[src/rtl/frost32_mem_access_unit_if.sv]
// CPU request port and memory bus of the Frost32 load/store unit.
// cpu_sign_ext is present only when FROST32_MEM_ACCESS_SIGN_EXT_EN is defined.
interface frost32_mem_access_unit_if #(
   parameter int DATA_WIDTH = 32,
   parameter int ADDR_WIDTH = 32
);
   // Handshakes: cpu_req is a one-cycle strobe taken only while the unit is idle
   // (not cpu_busy, no done/fault pulse); otherwise it is dropped, never queued.
   // mem_req is held high with mem_we/addr/wdata/byte_en stable until the cycle
   // mem_ack is seen (or the timeout expires); mem_rdata is valid only with mem_ack.
   logic                    cpu_req;
   logic                    cpu_access_type;
   logic [1:0]              cpu_access_size;
   logic [ADDR_WIDTH-1:0]   cpu_addr;
   logic [DATA_WIDTH-1:0]   cpu_wdata;
`ifdef FROST32_MEM_ACCESS_SIGN_EXT_EN
   logic                    cpu_sign_ext;
`endif
   logic                    cpu_busy;
   logic                    cpu_done;
   logic [DATA_WIDTH-1:0]   cpu_rdata;
   logic                    cpu_fault;
   logic [1:0]              cpu_fault_code;
   logic                    mem_req;
   logic                    mem_we;
   logic [ADDR_WIDTH-1:0]   mem_addr;
   logic [DATA_WIDTH-1:0]   mem_wdata;
   logic [DATA_WIDTH/8-1:0] mem_byte_en;
   logic                    mem_ack;
   logic [DATA_WIDTH-1:0]   mem_rdata;

   modport master (
`ifdef FROST32_MEM_ACCESS_SIGN_EXT_EN
      input  cpu_sign_ext,
`endif
      input  cpu_req, cpu_access_type, cpu_access_size, cpu_addr, cpu_wdata,
      output cpu_busy, cpu_done, cpu_rdata, cpu_fault, cpu_fault_code,
      output mem_req, mem_we, mem_addr, mem_wdata, mem_byte_en,
      input  mem_ack, mem_rdata
   );

   modport slave (
`ifdef FROST32_MEM_ACCESS_SIGN_EXT_EN
      output cpu_sign_ext,
`endif
      output cpu_req, cpu_access_type, cpu_access_size, cpu_addr, cpu_wdata,
      input  cpu_busy, cpu_done, cpu_rdata, cpu_fault, cpu_fault_code,
      input  mem_req, mem_we, mem_addr, mem_wdata, mem_byte_en,
      output mem_ack, mem_rdata
   );
endinterface

[src/rtl/frost32_mem_access_unit.sv]
// Frost32 load/store bus unit: size/alignment checks, byte enables, wait states, timeout.
// Define FROST32_MEM_ACCESS_SIGN_EXT_EN to add cpu_sign_ext for signed 8b/16b loads.
module frost32_mem_access_unit #(
   parameter int DATA_WIDTH     = 32,
   parameter int ADDR_WIDTH     = 32,
   parameter int TIMEOUT_CYCLES = 255
) (
   input  logic                      clk,
   input  logic                      rst_n,
   frost32_mem_access_unit_if.master bus,
   output logic [1:0]                dbg_state
);
   localparam int NB = DATA_WIDTH / 8;
   localparam int OW = $clog2(NB);
   localparam int CW = $clog2(TIMEOUT_CYCLES + 1);

   typedef enum logic [1:0] {
      S_IDLE  = 2'd0,
      S_BUSY  = 2'd1,
      S_DONE  = 2'd2,
      S_FAULT = 2'd3
   } state_t;

   state_t                state_q, state_d;
   logic [1:0]            code_q, code_d;
   logic [CW-1:0]         cnt_q;
   logic                  we_q;
   logic [1:0]            size_q;
   logic [OW-1:0]         off_q;
   logic                  sext_q;
   logic [ADDR_WIDTH-1:0] addr_q;
   logic [DATA_WIDTH-1:0] wdata_q;
   logic [NB-1:0]         be_q;
   logic [DATA_WIDTH-1:0] rdata_q;

   logic                  accept;
   logic                  bad_size;
   logic                  misaligned;
   logic                  timeout_hit;
   logic                  req_sext;
   logic [OW-1:0]         req_off;
   logic [NB-1:0]         req_be;
   logic [DATA_WIDTH-1:0] req_wdata;
   logic [DATA_WIDTH-1:0] rd_shift, rd_mask, rd_ext;
   logic                  rd_sign;

   assign accept      = (state_q == S_IDLE) && bus.cpu_req;
   assign req_off     = bus.cpu_addr[OW-1:0];
   assign bad_size    = (bus.cpu_access_size == 2'd3);
   assign timeout_hit = (cnt_q == CW'(TIMEOUT_CYCLES - 1));
   assign dbg_state   = state_q;

`ifdef FROST32_MEM_ACCESS_SIGN_EXT_EN
   assign req_sext = bus.cpu_sign_ext;
`else
   assign req_sext = 1'b0;
`endif

   always_comb begin
      misaligned = 1'b0;
      req_be     = '0;
      req_wdata  = '0;
      case (bus.cpu_access_size)
         2'd0: begin
            misaligned = (bus.cpu_addr[1:0] != 2'b00);
            req_be     = NB'(4'hF) << req_off;
         end
         2'd1: begin
            misaligned = bus.cpu_addr[0];
            req_be     = NB'(2'b11) << req_off;
         end
         default: req_be = NB'(1'b1) << req_off;
      endcase
      // Replicate the access-sized chunk into every lane so any offset sees it.
      for (int i = 0; i < NB; i++) begin
         case (bus.cpu_access_size)
            2'd1:    req_wdata[i*8 +: 8] = bus.cpu_wdata[(i % 2)*8 +: 8];
            2'd2:    req_wdata[i*8 +: 8] = bus.cpu_wdata[7:0];
            default: req_wdata[i*8 +: 8] = bus.cpu_wdata[(i % 4)*8 +: 8];
         endcase
      end
   end

   always_comb begin
      rd_shift = bus.mem_rdata >> {off_q, 3'b000};
      rd_mask  = DATA_WIDTH'(32'hFFFF_FFFF);
      rd_sign  = 1'b0;
      case (size_q)
         2'd1: begin
            rd_mask = DATA_WIDTH'(16'hFFFF);
            rd_sign = rd_shift[15];
         end
         2'd2: begin
            rd_mask = DATA_WIDTH'(8'hFF);
            rd_sign = rd_shift[7];
         end
         default: ;
      endcase
      rd_ext = (rd_shift & rd_mask) | ((sext_q && rd_sign) ? ~rd_mask : '0);
   end

   always_comb begin
      state_d            = state_q;
      code_d             = code_q;
      bus.cpu_busy       = 1'b0;
      bus.cpu_done       = 1'b0;
      bus.cpu_fault      = 1'b0;
      bus.cpu_fault_code = code_q;
      bus.cpu_rdata      = rdata_q;
      bus.mem_req        = 1'b0;
      bus.mem_we         = 1'b0;
      bus.mem_addr       = '0;
      bus.mem_wdata      = '0;
      bus.mem_byte_en    = '0;
      case (state_q)
         S_IDLE: begin
            if (bus.cpu_req) begin
               if (bad_size) begin
                  state_d = S_FAULT;
                  code_d  = 2'd2;
               end else if (misaligned) begin
                  state_d = S_FAULT;
                  code_d  = 2'd1;
               end else begin
                  state_d = S_BUSY;
                  code_d  = 2'd0;
               end
            end
         end
         S_BUSY: begin
            bus.cpu_busy    = 1'b1;
            bus.mem_req     = 1'b1;
            bus.mem_we      = we_q;
            bus.mem_addr    = addr_q;
            bus.mem_wdata   = wdata_q;
            bus.mem_byte_en = be_q;
            // A late ack on the final allowed cycle still completes the access.
            if (bus.mem_ack) begin
               state_d = S_DONE;
            end else if (timeout_hit) begin
               state_d = S_FAULT;
               code_d  = 2'd3;
            end
         end
         S_DONE: begin
            bus.cpu_done = 1'b1;
            state_d      = S_IDLE;
         end
         S_FAULT: begin
            bus.cpu_fault = 1'b1;
            state_d       = S_IDLE;
         end
         default: state_d = S_IDLE;
      endcase
   end

   always_ff @(posedge clk) begin
      if (!rst_n) begin
         state_q <= S_IDLE;
         code_q  <= 2'd0;
         cnt_q   <= '0;
         we_q    <= 1'b0;
         size_q  <= 2'd0;
         off_q   <= '0;
         sext_q  <= 1'b0;
         addr_q  <= '0;
         wdata_q <= '0;
         be_q    <= '0;
         rdata_q <= '0;
      end else begin
         state_q <= state_d;
         code_q  <= code_d;
         if (state_q == S_BUSY) begin
            cnt_q <= cnt_q + CW'(1);
         end else begin
            cnt_q <= '0;
         end
         if (accept) begin
            we_q    <= bus.cpu_access_type;
            size_q  <= bus.cpu_access_size;
            off_q   <= req_off;
            sext_q  <= req_sext;
            addr_q  <= {bus.cpu_addr[ADDR_WIDTH-1:OW], {OW{1'b0}}};
            wdata_q <= req_wdata;
            be_q    <= req_be;
         end
         if ((state_q == S_BUSY) && bus.mem_ack) begin
            rdata_q <= we_q ? '0 : rd_ext;
         end
      end
   end
endmodule
[src/flat_wrapper.sv]
// flat-port wrapper written by rule: the top's interface ports become plain ports
module frost32_mem_access_unit_flat 
#(
   parameter int DATA_WIDTH     = 32,
   parameter int ADDR_WIDTH     = 32,
   parameter int TIMEOUT_CYCLES = 255
)
  (clk, rst_n, dbg_state, bus_cpu_req, bus_cpu_access_type, bus_cpu_access_size, bus_cpu_addr, bus_cpu_wdata, bus_cpu_busy, bus_cpu_done, bus_cpu_rdata, bus_cpu_fault, bus_cpu_fault_code, bus_mem_req, bus_mem_we, bus_mem_addr, bus_mem_wdata, bus_mem_byte_en, bus_mem_ack, bus_mem_rdata);
  frost32_mem_access_unit_if #(.DATA_WIDTH(DATA_WIDTH), .ADDR_WIDTH(ADDR_WIDTH)) bus_i ();
  input  logic clk;
  input  logic rst_n;
  output logic [1:0] dbg_state;
  input wire logic [$bits(bus_i.cpu_req)-1:0] bus_cpu_req;
  input wire logic [$bits(bus_i.cpu_access_type)-1:0] bus_cpu_access_type;
  input wire logic [$bits(bus_i.cpu_access_size)-1:0] bus_cpu_access_size;
  input wire logic [$bits(bus_i.cpu_addr)-1:0] bus_cpu_addr;
  input wire logic [$bits(bus_i.cpu_wdata)-1:0] bus_cpu_wdata;
  output wire logic [$bits(bus_i.cpu_busy)-1:0] bus_cpu_busy;
  output wire logic [$bits(bus_i.cpu_done)-1:0] bus_cpu_done;
  output wire logic [$bits(bus_i.cpu_rdata)-1:0] bus_cpu_rdata;
  output wire logic [$bits(bus_i.cpu_fault)-1:0] bus_cpu_fault;
  output wire logic [$bits(bus_i.cpu_fault_code)-1:0] bus_cpu_fault_code;
  output wire logic [$bits(bus_i.mem_req)-1:0] bus_mem_req;
  output wire logic [$bits(bus_i.mem_we)-1:0] bus_mem_we;
  output wire logic [$bits(bus_i.mem_addr)-1:0] bus_mem_addr;
  output wire logic [$bits(bus_i.mem_wdata)-1:0] bus_mem_wdata;
  output wire logic [$bits(bus_i.mem_byte_en)-1:0] bus_mem_byte_en;
  input wire logic [$bits(bus_i.mem_ack)-1:0] bus_mem_ack;
  input wire logic [$bits(bus_i.mem_rdata)-1:0] bus_mem_rdata;
  assign bus_i.cpu_req = bus_cpu_req;
  assign bus_i.cpu_access_type = bus_cpu_access_type;
  assign bus_i.cpu_access_size = bus_cpu_access_size;
  assign bus_i.cpu_addr = bus_cpu_addr;
  assign bus_i.cpu_wdata = bus_cpu_wdata;
  assign bus_cpu_busy = bus_i.cpu_busy;
  assign bus_cpu_done = bus_i.cpu_done;
  assign bus_cpu_rdata = bus_i.cpu_rdata;
  assign bus_cpu_fault = bus_i.cpu_fault;
  assign bus_cpu_fault_code = bus_i.cpu_fault_code;
  assign bus_mem_req = bus_i.mem_req;
  assign bus_mem_we = bus_i.mem_we;
  assign bus_mem_addr = bus_i.mem_addr;
  assign bus_mem_wdata = bus_i.mem_wdata;
  assign bus_mem_byte_en = bus_i.mem_byte_en;
  assign bus_i.mem_ack = bus_mem_ack;
  assign bus_i.mem_rdata = bus_mem_rdata;
  frost32_mem_access_unit #(.DATA_WIDTH(DATA_WIDTH), .ADDR_WIDTH(ADDR_WIDTH), .TIMEOUT_CYCLES(TIMEOUT_CYCLES)) u_core (.clk(clk), .rst_n(rst_n), .bus(bus_i), .dbg_state(dbg_state));
endmodule
[config.mk]
export PLATFORM = asap7
export DESIGN_NAME = frost32_mem_access_unit_flat
export DESIGN_NICKNAME = d
export VERILOG_FILES = /design/src/rtl/frost32_mem_access_unit_if.sv /design/src/rtl/frost32_mem_access_unit.sv /design/src/flat_wrapper.sv
export SDC_FILE = /design/constraint.sdc
export NUM_CORES = 1
export LEC_CHECK = 0
export BUFFER_PORTS_ARGS = -buffer_cell BUFx4_ASAP7_75t_R
export CAP_MARGIN = 15
export CORE_UTILIZATION = 45
export CORNER = BC
export CTS_CLUSTER_DIAMETER = 50
export DETAILED_ROUTE_END_ITERATION = 10
export HOLD_SLACK_MARGIN = 3.0
export PLACE_DENSITY = 0.73
export SLEW_MARGIN = 20
export SYNTH_ARGS = -nofsm -noshare
export SYNTH_HDL_FRONTEND = slang
export SYNTH_SLANG_ARGS = --single-unit
[constraint.sdc]
# times in ps, capacitances in fF
create_clock -name clk -period 320 [get_ports clk]
set_input_delay 64 -clock clk [delete_from_list [all_inputs] [get_ports clk]]
set_output_delay 64 -clock clk [all_outputs]
set_load 10 [all_outputs]
[asap7_excerpts/config.mk]
# From asap7/config.mk (excerpt)
# The design's config.mk overrides what is set with ?=.
export DONT_USE_CELLS          = *x1p*_ASAP7* *xp*_ASAP7*
export DONT_USE_CELLS          += SDF* ICG*
export IO_PLACER_H             ?= M4
export IO_PLACER_V             ?= M5
export PLACE_DENSITY ?= 0.60
export MIN_ROUTING_LAYER       ?= M2
export MIN_CLK_ROUTING_LAYER   ?= M4
export MAX_ROUTING_LAYER       ?= M7
[asap7_excerpts/tech.lef]
# From asap7/lef/asap7_tech_1x_201209.lef (excerpt)
LAYER M2
  TYPE ROUTING ;
  DIRECTION HORIZONTAL ;
  WIDTH 0.018 ;
  PITCH 0.045 0.036 ;
END M2
LAYER M3
  TYPE ROUTING ;
  DIRECTION VERTICAL ;
  PITCH 0.036 ;
  WIDTH 0.018 ;
END M3
LAYER M4
  TYPE ROUTING ;
  DIRECTION HORIZONTAL ;
  PITCH 0.048 ;
  WIDTH 0.024 ;
END M4
LAYER M5
  TYPE ROUTING ;
  DIRECTION VERTICAL ;
  PITCH 0.048 ;
  WIDTH 0.024 ;
END M5
LAYER M6
  TYPE ROUTING ;
  DIRECTION HORIZONTAL ;
  PITCH 0.064 ;
  WIDTH 0.032 ;
END M6
LAYER M7
  TYPE ROUTING ;
  DIRECTION VERTICAL ;
  PITCH 0.064 ;
  WIDTH 0.032 ;
  TYPE ROUTING ;
  DIRECTION VERTICAL ;
END M7
# From asap7/lef/asap7sc7p5t_28_R_1x_220121a.lef (excerpt)
SITE asap7sc7p5t
  CLASS CORE ;
  SIZE 0.054 BY 0.270 ;
END asap7sc7p5t
[asap7_excerpts/setRC.tcl]
# From asap7/setRC.tcl (excerpt)
# Resistance in kohm and capacitance in fF, per um of wire. Final timing uses extracted values instead.
set_layer_rc -layer M2 -resistance 4.62311E-02 -capacitance 1.84542E-01
set_layer_rc -layer M3 -resistance 3.63251E-02 -capacitance 1.53955E-01
set_layer_rc -layer M4 -resistance 2.03083E-02 -capacitance 1.89434E-01
set_layer_rc -layer M5 -resistance 1.93005E-02 -capacitance 1.71593E-01
set_layer_rc -layer M6 -resistance 1.18619E-02 -capacitance 1.76146E-01
set_layer_rc -layer M7 -resistance 1.25311E-02 -capacitance 1.47030E-01
set_wire_rc -signal -resistance 3.23151E-02 -capacitance 1.73323E-01
set_wire_rc -clock -resistance 5.13971E-02 -capacitance 1.44549E-01
[asap7_excerpts/cells.lib]
/* Parts of the Liberty data used for synthesis and timing (excerpt, values as in the source). It
   holds, for a selection of cell families, the type with the most instances after synthesis of the
   first run. Some cells of the worst setup path after layout of the first run are included. Some of
   that path's arcs have their delay table, with only the index points near the path's slews and
   loads. All files have the units and conditions of the first. Everything else is left out. */
/* asap7/lib/NLDM/asap7sc7p5t_INVBUF_RVT_FF_nldm_220122.lib.gz */
library (asap7sc7p5t_INVBUF_RVT_FF_nldm_211120) {
  delay_model : table_lookup;
  capacitive_load_unit (1,ff);
  leakage_power_unit : "1pW";
  time_unit : "1ps";
  voltage_unit : "1V";
  nom_temperature : 0;
  nom_voltage : 0.77;
  operating_conditions (PVT_0P77V_0C) {
    process : 1;
    temperature : 0;
    voltage : 0.77;
  }
  lu_table_template (delay_template_7x7_x1) {
    variable_1 : input_net_transition;
    variable_2 : total_output_net_capacitance;
  }
  cell (BUFx4_ASAP7_75t_R) {
    area : 0.10206;
    pin (Y) {
      direction : output;
      function : "A";
      timing () {
        related_pin : "A";
        timing_sense : positive_unate;
        timing_type : combinational;
        cell_fall (delay_template_7x7_x1) {
          index_1 ("5, 10, 20, 40");
          index_2 ("5.76, 11.52");
          values ( \
            "21.5124, 25.7711", \
            "23.065, 27.3391", \
            "26.5185, 30.7907", \
            "32.7855, 37.0947" \
          );
        }
      }
    }
    pin (A) {
      direction : input;
      capacitance : 0.581966;
    }
  }
  cell (BUFx6f_ASAP7_75t_R) {
    area : 0.1458;
    pin (Y) {
      direction : output;
      function : "A";
      timing () {
        related_pin : "A";
        timing_sense : positive_unate;
        timing_type : combinational;
        cell_rise (delay_template_7x7_x1) {
          index_1 ("40, 80");
          index_2 ("23.04, 46.08");
          values ( \
            "28.9429, 39.4394", \
            "33.6601, 44.03" \
          );
        }
      }
    }
    pin (A) {
      direction : input;
      capacitance : 1.33316;
    }
  }
}
/* asap7/lib/NLDM/asap7sc7p5t_OA_RVT_FF_nldm_211120.lib.gz */
library (asap7sc7p5t_OA_RVT_FF_nldm_211120) {
  cell (OA211x2_ASAP7_75t_R) {
    area : 0.11664;
    leakage_power () {
      value : 109.87;
    }
    pin (Y) {
      direction : output;
      function : "(A1 * B * C) + (A2 * B * C)";
    }
    pin (A1) {
      direction : input;
      capacitance : 0.541166;
    }
    pin (A2) {
      direction : input;
      capacitance : 0.570419;
    }
    pin (B) {
      direction : input;
      capacitance : 0.437017;
    }
    pin (C) {
      direction : input;
      capacitance : 0.447261;
    }
  }
}
/* asap7/lib/NLDM/asap7sc7p5t_SIMPLE_RVT_FF_nldm_211120.lib.gz */
library (asap7sc7p5t_SIMPLE_RVT_FF_nldm_250407) {
  lu_table_template (delay_template_7x7) {
    variable_1 : input_net_transition;
    variable_2 : total_output_net_capacitance;
  }
  cell (NAND2x1_ASAP7_75t_R) {
    area : 0.08748;
    cell_leakage_power : 73.0228;
    leakage_power () {
      value : 73.0228;
    }
    pin (Y) {
      direction : output;
      function : "(!A) + (!B)";
    }
    pin (A) {
      direction : input;
      capacitance : 1.07898;
    }
    pin (B) {
      direction : input;
      capacitance : 1.08055;
    }
  }
  cell (NAND2x2_ASAP7_75t_R) {
    area : 0.1458;
    pin (Y) {
      direction : output;
      function : "(!A) + (!B)";
      timing () {
        related_pin : "A";
        timing_sense : negative_unate;
        timing_type : combinational;
        cell_rise (delay_template_7x7) {
          index_1 ("20, 40, 80");
          index_2 ("5.76, 11.52, 23.04");
          values ( \
            "18.7669, 26.515, 41.8539", \
            "24.8643, 33.517, 48.88", \
            "33.5988, 44.9362, 62.9085" \
          );
        }
      }
    }
    pin (A) {
      direction : input;
      capacitance : 2.09909;
    }
    pin (B) {
      direction : input;
      capacitance : 2.22176;
    }
  }
  cell (NOR2x1_ASAP7_75t_R) {
    area : 0.08748;
    cell_leakage_power : 45.8729;
    leakage_power () {
      value : 45.8729;
    }
    pin (Y) {
      direction : output;
      function : "(!A * !B)";
      timing () {
        related_pin : "B";
        timing_sense : negative_unate;
        timing_type : combinational;
        cell_fall (delay_template_7x7) {
          index_1 ("20, 40, 80");
          index_2 ("0.72, 1.44");
          values ( \
            "8.81029, 11.4265", \
            "11.1162, 14.5169", \
            "14.1667, 18.6409" \
          );
        }
      }
    }
    pin (A) {
      direction : input;
      capacitance : 1.08944;
    }
    pin (B) {
      direction : input;
      capacitance : 1.10419;
    }
  }
}
/* asap7/lib/NLDM/asap7sc7p5t_SEQ_RVT_FF_nldm_220123.lib */
library (asap7sc7p5t_SEQ_RVT_FF_nldm_220123) {
  lu_table_template (delay_template_7x7) {
    variable_1 : input_net_transition;
    variable_2 : total_output_net_capacitance;
  }
  cell (DFFHQNx1_ASAP7_75t_R) {
    area : 0.2916;
    leakage_power () {
      value : 150.698;
    }
    pin (QN) {
      direction : output;
      function : "IQN";
      timing () {
        related_pin : "CLK";
        timing_sense : non_unate;
        timing_type : rising_edge;
        cell_fall (delay_template_7x7) {
          index_1 ("10, 20, 40");
          index_2 ("5.76, 11.52");
          values ( \
            "51.954, 66.7169", \
            "54.6668, 69.46", \
            "58.5865, 73.3693" \
          );
        }
      }
    }
    pin (CLK) {
      direction : input;
      capacitance : 0.52201;
    }
    pin (D) {
      direction : input;
      capacitance : 0.62135;
    }
    ff (IQN,IQNN) {
      clocked_on : "CLK";
      next_state : "!D";
    }
  }
}
The excerpt's cells in the synthesized netlist of the first run

Cells by type:

| cell type                     | number | area of all instances (µm²) |
|---|---|---|
| DFFHQNx1                      | 115    | 33.534 |
| NAND2x1                       | 102    | 8.923 |
| OA211x2                       | 89     | 10.381 |
| NOR2x1                        | 78     | 6.823 |
| BUFx6f                        | 3      | 0.437 |
| types not in the excerpt (27) | 313    | 27.265 |
| total                         | 700    | 87.363 |

Cell delays on the worst setup path of the routed design of the first run

Loads are pin plus wire capacitance. Wire resistance can move a delay away from a plain table lookup.

Kind: register to output
Launch clock arrival: 61.6 ps

Arc by arc:

| cell type | pins      | transitions  | input wire delay (ps) | input transition (ps) | fanout | load capacitance (fF) | cell delay (ps) | arrival at the output (ps) |
|---|---|---|---|---|---|---|---|---|
| DFFHQNx1  | CLK to QN | rise to fall | 0.0                   | 11.2                  | 8      | 8.55                  | 59.0            | 120.6 |
| NAND2x2   | A to Y    | fall to rise | 0.8                   | 54.0                  | 8      | 10.21                 | 34.1            | 155.5 |
| BUFx6f    | A to Y    | rise to rise | 3.2                   | 48.2                  | 32     | 38.84                 | 30.2            | 188.9 |
| NOR2x1    | B to Y    | rise to fall | 14.8                  | 64.9                  | 1      | 0.84                  | 13.7            | 217.4 |
| BUFx4     | A to Y    | fall to fall | 0.1                   | 16.3                  | 1      | 10.52                 | 27.9            | 245.4 |

Arrival: 246.9 ps
Data required time: 256.0 ps
Slack: 9.1 ps

==> impl_metrics.ini, run 1 <==
[run_status]
status = finished, final reports clean

[floorplan]
die_h_um = 15.9
ioPinCount = 212
die_area_um2 = 254
rows = 51
die_w_um = 15.9
initial_core_util_pct = 45.7
fp.coreArea_um2 = 191

[worst_hold_path]
min_path_cells = 2
hold_end = u_core.addr_q[3]
hp-start = bus_cpu_addr[3]
worst_hold_path_type = in -> reg

[clock_network]
post_cts_resize_count = 0
clockBufferDepth = 2
cts.clk_slew.worst_paths_ps = 13
cts_tree = built
htreeDepth = 4
clock-sinks = 115
cts_hold_buf = 0
clock_latency_ps = 62
numCtsBuffers = 17
post-cts-setup-buffers = 0
clockRootBuffer = BUFx4

[routing]
vias = 6949
routedWlPerCell_um = 2.14
dr.pass1.iters = 4
drtIter0Drc = 157
routed_via_density = 6.98
drt-total-wl_um = 2130
drcViolationCount = 0
ant_nets = 0

[logic_synthesis]
ys_ff_latch = 115
syn_area_um2 = 87.4
synth_area_per_cell_um2 = 0.125
yosysSeqAreaShare_pct = 38.4
ys_warn_count = 1
synth.distinct_cells = 32
synthCells = 700

[power]
peakVddDrop_mv = 6.47
leakagePower_nw = 72.9
power_density_nw_per_um2 = 15700

[setup_path]
reg2reg_depth = 5
critPathLaunchType = register
worstPathMaxFanout = 32
startpoint = u_core.dbg_state[1]
endpoint_kind = output port
r2r-start = u_core.dbg_state[1]
crit_type = reg -> out
r2r_end = u_core.be_q[1]
crit_required_ps = 256
arrival_ps = 247
reg2reg_slack_ps = 91

[timing]
finClkSkew_ps = 3.89
slew_viol_final = 0
hold_viol = 0
max_freq_mhz = 3220
setup_viol = 0
min_period_ps = 311
slew_headroom_pct = 58.1
finalSetupTns_ps = 0
rsz0062_at_grt = false
finalCritPeriodShare_pct = 97.2
tightest_slew_ps = 134

[placed_design]
dp_hpwl_um = 1620
gp_congestion = 0.590
port_buffers = 209
placed_area_um2 = 108

[global_routing]
grt_pass1_wl_um = 3270
overflow = 0
grt_max_degree = 82
grt_pass1_vias = 6591
track_usage_pct = 10.2

[layout]
final_nets = 984
multi_input_area_um2 = 45.6
stdcell_area_um2 = 114
seqCellArea_um2 = 33.5
diodes = 0
area_delta_synth_final_pct = 30.2
drive_gt1_share_pct = 45.6
fill_cells = 1023

[run]
cap_violations = 0
## final cells by class
cell class              instances  area share, %
well taps                     102           2.61
flip-flops and latches        115           29.5
clock buffers                  21           4.04
multi-input cells             454           40.1
inverters                      71           2.81
repair buffers                220           19.8
clock inverters                11           1.10
tie cells                       2         0.0769
## cells in the mapped netlist
cell type | number | area share (%)
OR3x1 | 6 | 0.60
OR2x2 | 3 | 0.30
AND2x2 | 38 | 3.8
BUFx4f | 5 | 0.67
XOR2x2 | 4 | 0.73
OAI21x1 | 3 | 0.40
AO22x1 | 8 | 1.2
INVx4 | 1 | 0.10
OR5x1 | 2 | 0.27
OA211x2 | 89 | 12
BUFx2 | 38 | 3.2
AND3x1 | 15 | 1.5
BUFx12f | 1 | 0.30
OAI22x1 | 8 | 1.3
AOI21x1 | 18 | 2.4
XNOR2x2 | 2 | 0.37
INVx1 | 68 | 3.4
BUFx3 | 12 | 1.2
INVx2 | 1 | 0.067
TIELOx1 | 1 | 0.050
BUFx6f | 3 | 0.50
NAND2x1 | 102 | 10
NOR2x1 | 78 | 7.8
INVx3 | 1 | 0.083
DFFHQNx1 | 115 | 38
AOI211x1 | 3 | 0.60
AND5x1 | 1 | 0.13
AO32x1 | 25 | 3.3
AO21x1 | 33 | 3.3
OR4x1 | 2 | 0.23
OA21x2 | 12 | 1.4
AND3x2 | 2 | 0.23
## per-layer routing
layer	GRT usage, %	vias up	wire length (um)
M5	3.65	2	106
M1	-	2733	-
M3	18.6	441	948
M4	5.03	109	253
M2	22.9	3664	822
M7	0	-	0
M6	0	0	0
## power breakdown
group	internal [mW]	leakage, nW	switching [mW]	total [mW]
logic	0.201	48.9	0.243	0.445
registers	0.608	18.7	0.0400	0.648
clock network	0.431	5.25	0.267	0.698
total	1.24	72.9	0.551	1.79
## worst max path at each step
stage / to / slack, ps / cells past startpoint
floorplan: bus_mem_byte_en[0] / 80 / 6
global placement: u_core.wdata_q[13] / 80 / 5
detailed placement: bus_mem_wdata[28] / 77 / 5
CTS: bus_mem_wdata[28] / 10 / 5
global route: bus_mem_wdata[27] / 3 / 4
finish: bus_mem_addr[18] / 9 / 4
## critical path: stages, from the launching register on
cell,delay (ps)
DFFHQNx1,59
NAND2x2,34
BUFx6f,30
NOR2x1,14
BUFx4,28
## through the flow
stage	cells	hold WS [ps]	util, %	total power, mW	worst slack, ps
after global routing	996	22.9	59.5	1.83	2.82
after floorplan	701	35.1	-	1.00	80.0
after global placement	964	36.4	56.5	1.10	80.5
after detailed placement	964	36.7	56.5	1.11	77.1
after CTS	996	25.4	59.5	1.80	9.58
final	996	26.4	59.5	1.79	9.07
## flip-flops by register name, summed over array words and instances, names as in the netlist
register	flops
u_core.addr_q	30
u_core.be_q	4
u_core.bus.cpu_fault_code	2
u_core.bus.cpu_rdata	32
u_core.cnt_q	8
u_core.dbg_state	2
u_core.off_q	2
u_core.size_q	2
u_core.wdata_q	32
u_core.we_q	1
## kinds of logic after synthesis
| family | share of synthesized area [%] |
|---|---|
| flops | 38.4 |
| other cells | 0.0501 |
| xor+xnor | 1.10 |
| buf+inv | 9.50 |
| simple gates | 25.1 |
| compound gates | 25.9 |
## placed cells by master, fill, tap and decap left out, drive strengths merged, types with 3 or more instances in the layout
| cell type | instances |
|---|---|
| BUF | 241 |
| DFFHQN | 115 |
| NAND2 | 102 |
| OA211 | 89 |
| INV | 81 |
| NOR2 | 78 |
| AND2 | 38 |
| AO21 | 33 |
| AO32 | 25 |
| AOI21 | 18 |
| AND3 | 17 |
| OA21 | 12 |
| OAI22 | 8 |
| AO22 | 8 |
| OR3 | 6 |
| XOR2 | 4 |
| OR2 | 3 |
| AOI211 | 3 |
| OAI21 | 3 |
No activity file was read; power rests on OpenSTA's default activity.
==> inputs of run 2 (changes only) <==
Settings changed: PLACE_DENSITY 0.73 to 0.76.
Clock period 320 ps to 250 ps, I/O delays scaled along.
==> run 2 against run 1 <==
Net effect: the flow now finishes with violations (setup timing); non-clock buffer count is 17 higher; flip-flop and latch count stayed put; routed wire length is 1.7% lower; count of clock-buffer cells in the layout is 2 lower; hold slack worse by 13 ps; global-route usage hardly changed; total power is 30% higher; via count is 0.98% lower; utilization is 3.0 points higher; clock power is 28% higher; final cell count is 1.8% higher; largest cell class unchanged; largest power group unchanged.
==> impl_metrics.ini, run 2 (synthesis results as in run 1) <==
[run_status]
status = finished with violations
violations = setup timing

[floorplan]
die_w_um = 15.9
initial_core_util_pct = 45.7
fp.coreArea_um2 = 191
die_h_um = 15.9
rows = 51
ioPinCount = 212
die_area_um2 = 254

[setup_path]
worstPathMaxFanout = 7
crit_required_ps = 200
endpoint_kind = output port
arrival_ps = 211
reg2reg_slack_ps = 39
critPathLaunchType = register
crit_type = reg -> out

[routing]
wl_m4_um = 254
wl_m3_um = 963
drtIter0Drc = 264
drt-m2-wl_um = 758
ant_nets = 0
routedWlPerCell_um = 2.07
dr.pass1.iters = 4
drcViolationCount = 0
routed_via_density = 6.79
vias = 6881
drt-total-wl_um = 2090

[timing]
finClkSkew_ps = 3.16
min_period_ps = 261
rsz0062_at_grt = true
setup_viol = 60
slew_viol_final = 0
hold_viol = 0
fin_ws_ps = -10.6
tightest_slew_ps = 84.7
slew_headroom_pct = 73.5
finalCritPeriodShare_pct = 104
max_freq_mhz = 3840

[layout]
final_cell_mix = BUFx4 (163), DFFHQNx1 (114), NAND2x1 (102), OA211x2 (89), INVx1 (68)
final_nets = 1002
diodes = 0
final_common_cell = BUFx4
drive_gt1_share_pct = 49.0
fill_cells = 1030
instances_no_fill = 1014
final_core_util_pct = 62.5
area_delta_synth_final_pct = 36.7

[global_routing]
grt_pass1_wl_um = 3270
track_usage_pct = 10.2
grt_max_degree = 50
overflow = 0
grt_pass1_vias = 6583

[clock_network]
clock_latency_ps = 61
cts_tree = built
clockRootBuffer = BUFx4
clockBufferDepth = 2
clock-sinks = 115
numCtsBuffers = 17
htreeDepth = 4
cts.clk_slew.worst_paths_ps = 13

[placed_design]
port_buffers = 209
place_ws_ps = 30.3
placed_cells_incl_taps = 975
dp_hpwl_um = 1550
gp_congestion = 0.562

[power]
combPwrFrac_pct = 26.1
peakVddDrop_mv = 7.04
power.switching_mw = 0.746
leakagePower_nw = 80.3
sequentialPowerShare_pct = 35.7
intPower_mw = 1.59
power_density_nw_per_um2 = 19500
power_frac_clock_pct = 38.3
switching_share_pct = 32.0

[worst_hold_path]
worst_hold_path_type = in -> reg

[run]
cap_violations = 0
run 2: changes by cell type in the layout (fill, tap and decap cells not counted), moves of 2 or more:
cell,previous run,this run
BUFx4,210,163
BUFx12f,0,2
INVx6,0,6
BUFx3,7,18
INVx5,7,2
NOR2x1,78,56
BUFx6f,4,54
NOR2x2,0,22
run 2: worst paths after layout:
check	from	cells past startpoint	endpoint
worst max-delay path	u_core.dbg_state[1]	5	bus_mem_addr[29]
worst min-delay path	bus_cpu_addr[4]	2	u_core.addr_q[4]
worst max register to register	u_core.dbg_state[1]	6	u_core.addr_q[22]
worst min register to register	u_core.bus.cpu_fault_code[0]	1	u_core.bus.cpu_fault_code[0]
run 2: area by class of cell:
| cell class | instances | area, um2 | area share, % |
|---|---|---|---|
| Inverter | 71 | 3.19 | 2.67 |
| Clock buffer | 19 | 4.24 | 3.55 |
| Tie cell | 2 | 0.0875 | 0.0733 |
| Clock inverter | 13 | 1.79 | 1.50 |
| Multi-Input combinational cell | 455 | 47.0 | 39.3 |
| Sequential cell | 115 | 33.5 | 28.1 |
| Timing Repair Buffer | 237 | 26.6 | 22.3 |
| Tap cell | 102 | 2.97 | 2.49 |
run 2: worst max-delay path: stages, from the launching register on:
cell	delay (ps)
DFFHQNx2	52
NAND2x2	26
BUFx6f	21
BUFx12f	16
NOR2x2	8
BUFx6f	18
run 2: power groups by stage:
| stage | Sequential (mW) | Combinational (mW) | Clock [mW] |
|---|---|---|---|
| floorplan | 0.840 | 0.446 | 0 |
| global placement | 0.848 | 0.571 | 0 |
| detailed placement | 0.847 | 0.573 | 0 |
| CTS | 0.830 | 0.611 | 0.898 |
| global route | 0.835 | 0.631 | 0.923 |
| finish | 0.832 | 0.608 | 0.893 |
run 2: repair_timing:
action                     in CTS  in global routing
setup buffers                   6                  0
pin swaps                       1                  1
hold buffers                    0                  0
setup endpoints to repair      67                 65
gates cloned                    4                  0
resized for setup             121                 13
run 2: per-stage QoR:
step	total power, mW	area, um2	setup TNS [ps]	hold slack (ps)
2_1_floorplan	1.29	87.4	0	35.1
6_report	2.33	119	-328	13.1
4_1_cts	2.34	119	-404	11.5
3_5_place_dp	1.42	109	0	37.1
5_1_grt	2.39	119	-807	8.07
3_3_place_gp	1.42	109	0	36.7
run 2: layer usage:
layer	vias up	global-route usage, %
M5	2	4.18
M7	-	0
M3	408	19.0
M4	120	4.88
M2	3581	22.1
M6	0	0
M1	2770	-
==> inputs of run 3 (changes only) <==
Settings changed: CORE_UTILIZATION 45 to 48, PLACE_DENSITY 0.76 to 0.8.
==> run 3 against run 2 <==
Net effect: the run still ends with setup timing unresolved; utilization increased by 4.5 points; via count increased by 0.64%; flip-flop and latch count stayed put; combinational power rose by 0.7%; register-to-register slack about the same; critical path depth grew 1; count of clock-buffer cells in the layout increased by 2; global-route usage is 0.31 points higher; total power up 0.74%; final cell count about the same; die area decreased by 5.5%; design area down 0.21%; largest cell class unchanged.
==> impl_metrics.ini, run 3 (synthesis results as in run 1) <==
[placed_design]
place_ws_ps = 37.0
dp_hpwl_um = 1550
port_buffers = 209
placed_area_um2 = 109
gp_congestion = 0.570

[power]
switching_share_pct = 30.5
power_density_nw_per_um2 = 19700
leakagePower_nw = 81.0
intPower_mw = 1.63
finalPower_mw = 2.35
peakVddDrop_mv = 6.41
power_frac_clock_pct = 38.6
power.switching_mw = 0.718
combPwrFrac_pct = 26.1
sequentialPowerShare_pct = 35.4

[run_status]
status = finished with violations
violations = setup timing

[clock_network]
htreeDepth = 4
numCtsBuffers = 17
clock_latency_ps = 61
cts.clk_slew.worst_paths_ps = 11
clock-sinks = 115
clockRootBuffer = BUFx4
clockBufferDepth = 2
cts_tree = built

[setup_path]
arrival_ps = 200
reg2reg_slack_ps = 40
endpoint_kind = output port
cpMostUsedCell = BUFx6f
path_buf_inv = 4
slowest_stage = DFFHQNx2
cp_slowest_stage_delay_ps = 46
crit_required_ps = 200
worstPathMaxFanout = 6
crit_family = buffers and inverters
cp_cell_sequence = INVx4 -> NAND2x2 -> BUFx6f -> BUFx12f -> NOR2x2 -> BUFx6f
crit_type = reg -> out
critPathLaunchType = register

[timing]
finalCritPeriodShare_pct = 100
setup_viol = 1
finalSetupTns_ps = -0.00951
tightest_slew_ps = 112
holdWs_ps = 14.2
finClkSkew_ps = 3.49
max_freq_mhz = 4000
hold_viol = 0
fin_ws_ps = -0.00951
rsz0062_at_grt = true
slew_viol_final = 0
min_period_ps = 250
slew_headroom_pct = 64.9

[floorplan]
die_w_um = 15.5
initial_core_util_pct = 49.1
die_area_um2 = 240
ioPinCount = 212
die_h_um = 15.5
rows = 49
fp.coreArea_um2 = 178

[global_routing]
track_usage_pct = 10.5
overflow = 0
grt_pass1_vias = 6332
grt_max_degree = 62
grt_pass1_wl_um = 3240

[routing]
drt-m2-wl_um = 800
vias = 6925
drtIter0Drc = 215
dr.pass1.iters = 4
routedWlPerCell_um = 2.09
drcViolationCount = 0
wl_m4_um = 249
routed_via_density = 6.84
ant_nets = 0
drt-total-wl_um = 2120
wl_m3_um = 962

[layout]
drive_gt1_share_pct = 48.2
final_nets = 1005
diodes = 0
stdcell_area_um2 = 119
area_delta_synth_final_pct = 36.4
final_cell_mix = BUFx4 (148), DFFHQNx1 (113), NAND2x1 (101), OA211x2 (89), NOR2x1 (68)
final_common_cell = BUFx4

[run]
cap_violations = 0

[worst_hold_path]
worst_hold_path_type = in -> reg
[run 3: path summary, 6_finish.rpt]
kind | from | cells after the start | endpoint
setup / recovery | u_core.dbg_state[0] | 6 | bus_mem_addr[9]
setup reg to reg | u_core.dbg_state[1] | 6 | u_core.addr_q[9]
hold / removal | bus_cpu_addr[16] | 2 | u_core.addr_q[16]
hold reg to reg | u_core.bus.cpu_fault_code[0] | 1 | u_core.bus.cpu_fault_code[0]
[run 3: layer usage]
layer	vias to the layer above	track usage, %	part of all wire, %
M3	424	18.9	45
M5	0	4.10	5.0
M1	2776	-	-
M7	-	0	0
M4	111	4.92	12
M6	0	0	0
M2	3614	23.8	38
[run 3: worst register-to-register path: cells and delay by family (launching register included)]
family | cells | stage delay [ps]
AOI/OAI and AO/OA | 1 | 21
buffers and inverters | 3 | 61
DFF | 1 | 51
and+or+nand+nor | 2 | 68
[run 3: area by class of cell]
cell class / instances / area [um2]
clock buffer: 21 / 4.71
clock inverter: 11 / 1.24
fill: 888 / 58.7
inverter: 71 / 3.21
multi-input combinational: 455 / 46.3
sequential: 115 / 33.6
tap: 98 / 2.86
tie: 2 / 0.0875
timing repair buffer: 240 / 27.2
[run 3: timing repair]
item / CTS / global route
setup buffers: 7 / 0
pin swaps: 1 / 2
gates cloned: 5 / 1
setup endpoints to repair: 69 / 64
hold buffers: 0 / 0
resized for setup: 78 / 61
[run 3: through the flow]
stage	std cells	utilization (%)
after CTS	1014	66.2
final	1013	67.0
after floorplan	701	-
after detailed placement	970	61.2
after global routing	1013	67.0
after global placement	970	61.2
[run 3: power groups by stage]
stage	Sequential, mW	Clock [mW]	Combinational (mW)
final	0.831	0.906	0.612
after global routing	0.834	0.937	0.634
after CTS	0.829	0.913	0.605
after detailed placement	0.849	0	0.572
after global placement	0.850	0	0.570
after floorplan	0.840	0	0.446
